File: src/rtl/dram_tag_check.sv
// Tag-check stage of the DRAM cache read path: joins a request descriptor with an R beat
// and presents one registered hit/miss/evict result. Optional counters: TAG_CHECK_STATS_EN.
module dram_tag_check #(
    parameter int unsigned ADDR_W   = 64,
    parameter int unsigned INDEX_W  = 8,
    parameter int unsigned OFFSET_W = 0,
    parameter int unsigned DATA_W   = 72
`ifdef TAG_CHECK_STATS_EN
    ,parameter int unsigned COUNT_W = 32
`endif
) (
    input  logic                                  clk,
    input  logic                                  rst_n,
    input  logic                                  req_valid_i,
    output logic                                  req_ready_o,
    input  logic                                  req_is_write_i,
    input  logic [ADDR_W-1:0]                     req_addr_i,
    input  logic                                  rvalid_i,
    output logic                                  rready_o,
    input  logic [DATA_W-1:0]                     rdata_i,
    input  logic [ADDR_W-INDEX_W-OFFSET_W-1:0]    rtag_i,
    input  logic                                  rmeta_valid_i,
    input  logic                                  rmeta_dirty_i,
    output logic                                  res_valid_o,
    input  logic                                  res_ready_i,
    output logic [1:0]                            res_class_o,
    output logic                                  res_evict_o,
    output logic [DATA_W-1:0]                     res_data_o,
    output logic [ADDR_W-1:0]                     res_addr_o
`ifdef TAG_CHECK_STATS_EN
    ,input  logic                                 stat_clr_i,
    output logic [COUNT_W-1:0]                    stat_rhit_o,
    output logic [COUNT_W-1:0]                    stat_rmiss_o,
    output logic [COUNT_W-1:0]                    stat_whit_o,
    output logic [COUNT_W-1:0]                    stat_wmiss_o,
    output logic [COUNT_W-1:0]                    stat_evict_o
`endif
);

    localparam int unsigned TAG_W = ADDR_W - INDEX_W - OFFSET_W;

    typedef enum logic {EMPTY = 1'b0, FULL = 1'b1} slot_e;

    slot_e              state_q, state_d;
    logic [1:0]         class_q, class_d;
    logic               evict_q, evict_d;
    logic [DATA_W-1:0]  data_q,  data_d;
    logic [ADDR_W-1:0]  addr_q,  addr_d;

    logic               slot_free_c;
    logic               fire_c;
    logic               hit_c;
    logic [1:0]         class_c;
    logic               evict_c;

    // Join: each side is only accepted together with the other.
    assign slot_free_c = (state_q == EMPTY) || res_ready_i;
    assign req_ready_o = rvalid_i && slot_free_c;
    assign rready_o    = req_valid_i && slot_free_c;
    assign fire_c      = req_valid_i && rvalid_i && slot_free_c;

    // An invalid line never hits, even when the stale tag matches.
    assign hit_c   = rmeta_valid_i && (req_addr_i[ADDR_W-1 -: TAG_W] == rtag_i);
    assign class_c = {req_is_write_i, !hit_c};
    assign evict_c = !hit_c && rmeta_valid_i && rmeta_dirty_i;

    always_comb begin
        state_d = state_q;
        class_d = class_q;
        evict_d = evict_q;
        data_d  = data_q;
        addr_d  = addr_q;
        if (fire_c) begin
            state_d = FULL;
            class_d = class_c;
            evict_d = evict_c;
            data_d  = rdata_i;
            addr_d  = req_addr_i;
        end else if ((state_q == FULL) && res_ready_i) begin
            state_d = EMPTY;
        end
    end

    always_ff @(posedge clk or negedge rst_n) begin
        if (!rst_n) begin
            state_q <= EMPTY;
            class_q <= 2'b00;
            evict_q <= 1'b0;
            data_q  <= '0;
            addr_q  <= '0;
        end else begin
            state_q <= state_d;
            class_q <= class_d;
            evict_q <= evict_d;
            data_q  <= data_d;
            addr_q  <= addr_d;
        end
    end

    assign res_valid_o = (state_q == FULL);
    assign res_class_o = class_q;
    assign res_evict_o = evict_q;
    assign res_data_o  = data_q;
    assign res_addr_o  = addr_q;

`ifdef TAG_CHECK_STATS_EN
    // Counter slots 0..3 follow the class encoding; slot 4 counts evictions.
    logic [COUNT_W-1:0] cnt_q [5];
    logic [COUNT_W-1:0] cnt_d [5];
    logic [4:0]         inc_c;

    always_comb begin
        for (int i = 0; i < 4; i++) begin
            inc_c[i] = fire_c && (class_c == 2'(i));
        end
        inc_c[4] = fire_c && evict_c;
        for (int i = 0; i < 5; i++) begin
            cnt_d[i] = cnt_q[i];
            if (stat_clr_i) begin
                cnt_d[i] = '0;
            end else if (inc_c[i] && (cnt_q[i] != '1)) begin
                cnt_d[i] = cnt_q[i] + COUNT_W'(1);
            end
        end
    end

    always_ff @(posedge clk or negedge rst_n) begin
        if (!rst_n) begin
            for (int i = 0; i < 5; i++) cnt_q[i] <= '0;
        end else begin
            for (int i = 0; i < 5; i++) cnt_q[i] <= cnt_d[i];
        end
    end

    assign stat_rhit_o  = cnt_q[0];
    assign stat_rmiss_o = cnt_q[1];
    assign stat_whit_o  = cnt_q[2];
    assign stat_wmiss_o = cnt_q[3];
    assign stat_evict_o = cnt_q[4];
`endif

endmodule

File: config.mk
export PLATFORM = ihp-sg13g2
export DESIGN_NAME = dram_tag_check
export DESIGN_NICKNAME = d
export VERILOG_FILES = /design/src/rtl/dram_tag_check.sv
export SDC_FILE = /design/constraint.sdc
export NUM_CORES = 1
export LEC_CHECK = 0
export ABC_AREA = 0
export BUFFER_PORTS_ARGS = -buffer_cell sg13g2_buf_4
export CORE_UTILIZATION = 42
export DETAILED_ROUTE_END_ITERATION = 10
export PLACE_DENSITY = 0.89
export SYNTH_ARGS = -nofsm -noshare
export SYNTH_HDL_FRONTEND = slang
export SYNTH_SLANG_ARGS = --single-unit
File: constraint.sdc
create_clock -name clk -period 0.9 [get_ports clk]
set_input_delay 0 -clock clk [delete_from_list [all_inputs] [get_ports clk]]
set_output_delay 0 -clock clk [all_outputs]
set_load 0.01 [all_outputs]
==> flow_metrics.tcl <==
set metrics [dict create \
    hold_slack_ps 10.9 \
    clockBufferDepth 3 \
    rsz0062_at_grt "yes" \
    synth_largest_area_cell "sg13g2_dfrbpq_1" \
    preCtsSetupSlack_ps -395 \
    postSynthCellCount 442 \
    flow.area_growth_from_synthesis_pct 103 \
    antenna_found_initial 0 \
    max_freq_mhz 906 \
    min-delay-path-class "input port to register" \
    design.core.area_sq_um 25500 \
    synth_top_area_share_pct 63.0 \
    total_power_mw 22.7 \
    cts-root-buf "sg13g2_buf_8" \
    number_of_global_route_vias_before_repair 6629 \
    synth-simple-area-share_pct 6.14 \
    setup_viol 141 \
    violations "fanout limit, setup timing" \
    average_wire_length_per_cell_after_detail_routing_microns 41.1 \
    power_leakage_nw 540 \
    peak_fanout_along_the_critical_path 5 \
    post-route-min-period_ps 1100 \
    routed_wl_mm 45.7 \
    grt.total_usage_pct 14.6 \
    global_route.overflow_total 0 \
    drt-initial-drc-count 690 \
    critical_path.most_common_cell "sg13g2_buf_16" \
    detail_route.drc_violations 0 \
    insertedDiodeCount 0 \
    place_congestion 0.605 \
    timing.critical_path.required_ps 1110 \
    area_fraction_in_compound_gates_after_synthesis_pct 3.45 \
    cts.clk_slew.worst_paths_ps 30 \
    htree_num_levels 5 \
    synthesis_stage_register_bit_count 140 \
    synth_warnings 1 \
    synth_seq_area_share_pct 63.0 \
    boundaryPins 342 \
    buffer_ports.inserted 341 \
    fillerInstances 637 \
    status "complete, but fails checks" \
    dominant_combinational_cell_family_by_area_after_synthesis "multiplexers" \
    taps 0 \
    synthMuxAreaShare_pct 20.3 \
    worst_ir_drop_vdd_uv 22400 \
    syn_area_sq_um 10900 \
    drive_gt1_share_pct 41.5 \
    tritoncts.num_buffers 49 \
    finalNetCount 1302 \
    place.detailed.hpwl_mm 26.6 \
    multiInputGateArea_sq_um 3690 \
    grt_first_pass_wirelength_mm 60.3 \
    hold_viol 0 \
    initial_core_util_pct 42.8 \
    route.detailed.vias_per_inst 6.01 \
    synth_xor_xnor_area_share_pct 3.47 \
    crit_path_end_kind "register" \
    floorplan.die.height_microns 196 \
    worstPathCellList "nand2b_1, and2_2, nand2_2, buf_8, buf_16, buf_16, buf_16, o21ai_1" \
    startpoint_type "register" \
    grt_start_max_net_pins 17 \
    synth_unique_cells 19 \
    drt-pass1-iter-count 4 \
    power_per_cell_area_nw_per_um2 1030 \
    slowest_stage_cell_cp "sg13g2_dfrbpq_2" \
    clock_tree_from_tritoncts "done" \
    synth.area.top_cells "sg13g2_dfrbpq_1, sg13g2_mux2_1, sg13g2_xnor2_1" \
    fanout_violations 1 \
    post-route-util_pct 86.7 \
    sequential_cell_area_sq_um 6860 \
    rows 42 \
    final_antenna_net_count 0 \
    worst_clock_skew_ps 14.1 \
    synth_net_count 642 \
    worst_slew_pin_slew_ps 283 \
    avgSynthCellArea_sq_um 24.6 \
    setup_slack_ps -204 \
    fin_setup_tns_ps -19290 \
    design.die.area_sq_um 38400 \
    max-cap-violations 0 \
    cts_num_sinks 140 \
    max_stage_delay_ps 190 \
    dr_vias 6679 \
    timing.slew.headroom_pct 88.7 \
    critical_path_class "register to register" \
    final_min_period_over_clock_period_pct 123 \
    max_slew_violation_count 0 \
    worstSkewPairLatency_ps 380 \
    die_w_microns 196 \
    critical_path_arrival_ps 1310 \
]
## final timing paths
kind	from	endpoint	slack [ps]	depth (start not counted)
worst max-delay path	res_valid_o	res_addr_o[35]	-200	8
worst min-delay path	req_addr_i[18]	res_addr_o[18]	10	2
worst max register to register	res_valid_o	res_addr_o[35]	-200	8
worst min register to register	res_addr_o[37]	res_addr_o[37]	290	2
max in group asynchronous	rst_n	res_data_o[54]	180	4
min in group asynchronous	rst_n	res_data_o[36]	340	3
## through the flow
stage,instances,cell area [sq um]
3_5_place_dp,896,16900
5_1_grt,1112,22100
2_1_floorplan,442,11000
4_1_cts,1109,21700
6_report,1112,22100
3_3_place_gp,895,16900
## kinds of logic (layout without fill, tap and decap cells)
group | after synthesis | in the layout
AOI/OAI and AO/OA | 38 | 38
xor gates and xnor gates | 26 | 26
buffers and inverters | 47 | 717
DFF | 140 | 140
muxes | 122 | 122
and+or+nand+nor | 69 | 69
## flip-flops by register name, indices dropped and copies added (netlist names)
name,count
res_valid_o,1
res_class_o,2
res_evict_o,1
res_data_o,72
res_addr_o,64
## routing by layer
layer / global-route usage [%] / routed length, microns / share of wire (%)
Metal2: 41.1 / 26100 / 57
Metal3: 18.6 / 16700 / 36
Metal4: 1.47 / 2910 / 6.4
Metal5: 0 / 47 / 0.10
## cell usage after synthesis
master and n:
sg13g2_o21ai_1 23, sg13g2_nand4_1 12, sg13g2_and2_1 2, sg13g2_inv_1 30, sg13g2_buf_4 13, sg13g2_nor4_2 3
sg13g2_xnor2_1 18, sg13g2_and4_1 1, sg13g2_buf_2 4, sg13g2_xor2_1 8, sg13g2_nor4_1 6, sg13g2_nand2b_1 12
sg13g2_mux2_1 122, sg13g2_nand2_1 19, sg13g2_nor2b_1 13, sg13g2_a221oi_1 1, sg13g2_a22oi_1 14, sg13g2_or2_1 1
sg13g2_dfrbpq_1 140
## critical path: cells and delay by family, from the launching register on
family / cells / cell delay, ps
AO/OA/AOI/OAI: 1 / 180
buffers and inverters: 4 / 320
flip-flops: 1 / 190
AND/OR/NAND/NOR: 3 / 240
## layout by cell type (no fill, tap or decap), drive strengths merged
master / Yosys / routed
inv: 30 / 42
a22oi: 14 / 14
nand2: 19 / 19
dfrbpq: 140 / 140
dlygate4sd3: 0 / 140
xnor2: 18 / 18
and2: 2 / 2
nor2b: 13 / 13
a221oi: 1 / 1
buf: 17 / 533
nor4: 9 / 9
nand4: 12 / 12
o21ai: 23 / 23
nand2b: 12 / 12
mux2: 122 / 122
or2: 1 / 1
dlygate4sd2: 0 / 2
and4: 1 / 1
xor2: 8 / 8
## timing repair
| item | CTS | global route |
|---|---|---|
| endpoints found under the setup margin | 129 | 142 |
| gates resized for setup | 63 | 35 |
| pin swaps | 4 | 17 |
| hold buffers | 142 | 1 |
| setup buffers | 10 | 11 |
| endpoints found under the hold margin | 149 | 1 |
## where the power goes
group | switching (mW) | internal, mW
Sequential | 0.555 | 9.71
Clock | 2.63 | 5.31
Combinational | 1.62 | 2.83
## final cells by class
| cell class | instances | share of cell area (%) |
|---|---|---|
| Multi-Input combinational cell | 255 | 16.7 |
| Inverter | 30 | 0.748 |
| Clock inverter | 12 | 0.296 |
| Sequential cell | 140 | 31.1 |
| Timing Repair Buffer | 626 | 44.3 |
| Clock buffer | 49 | 6.82 |
Note: power is estimated with default switching activity, not from simulation.
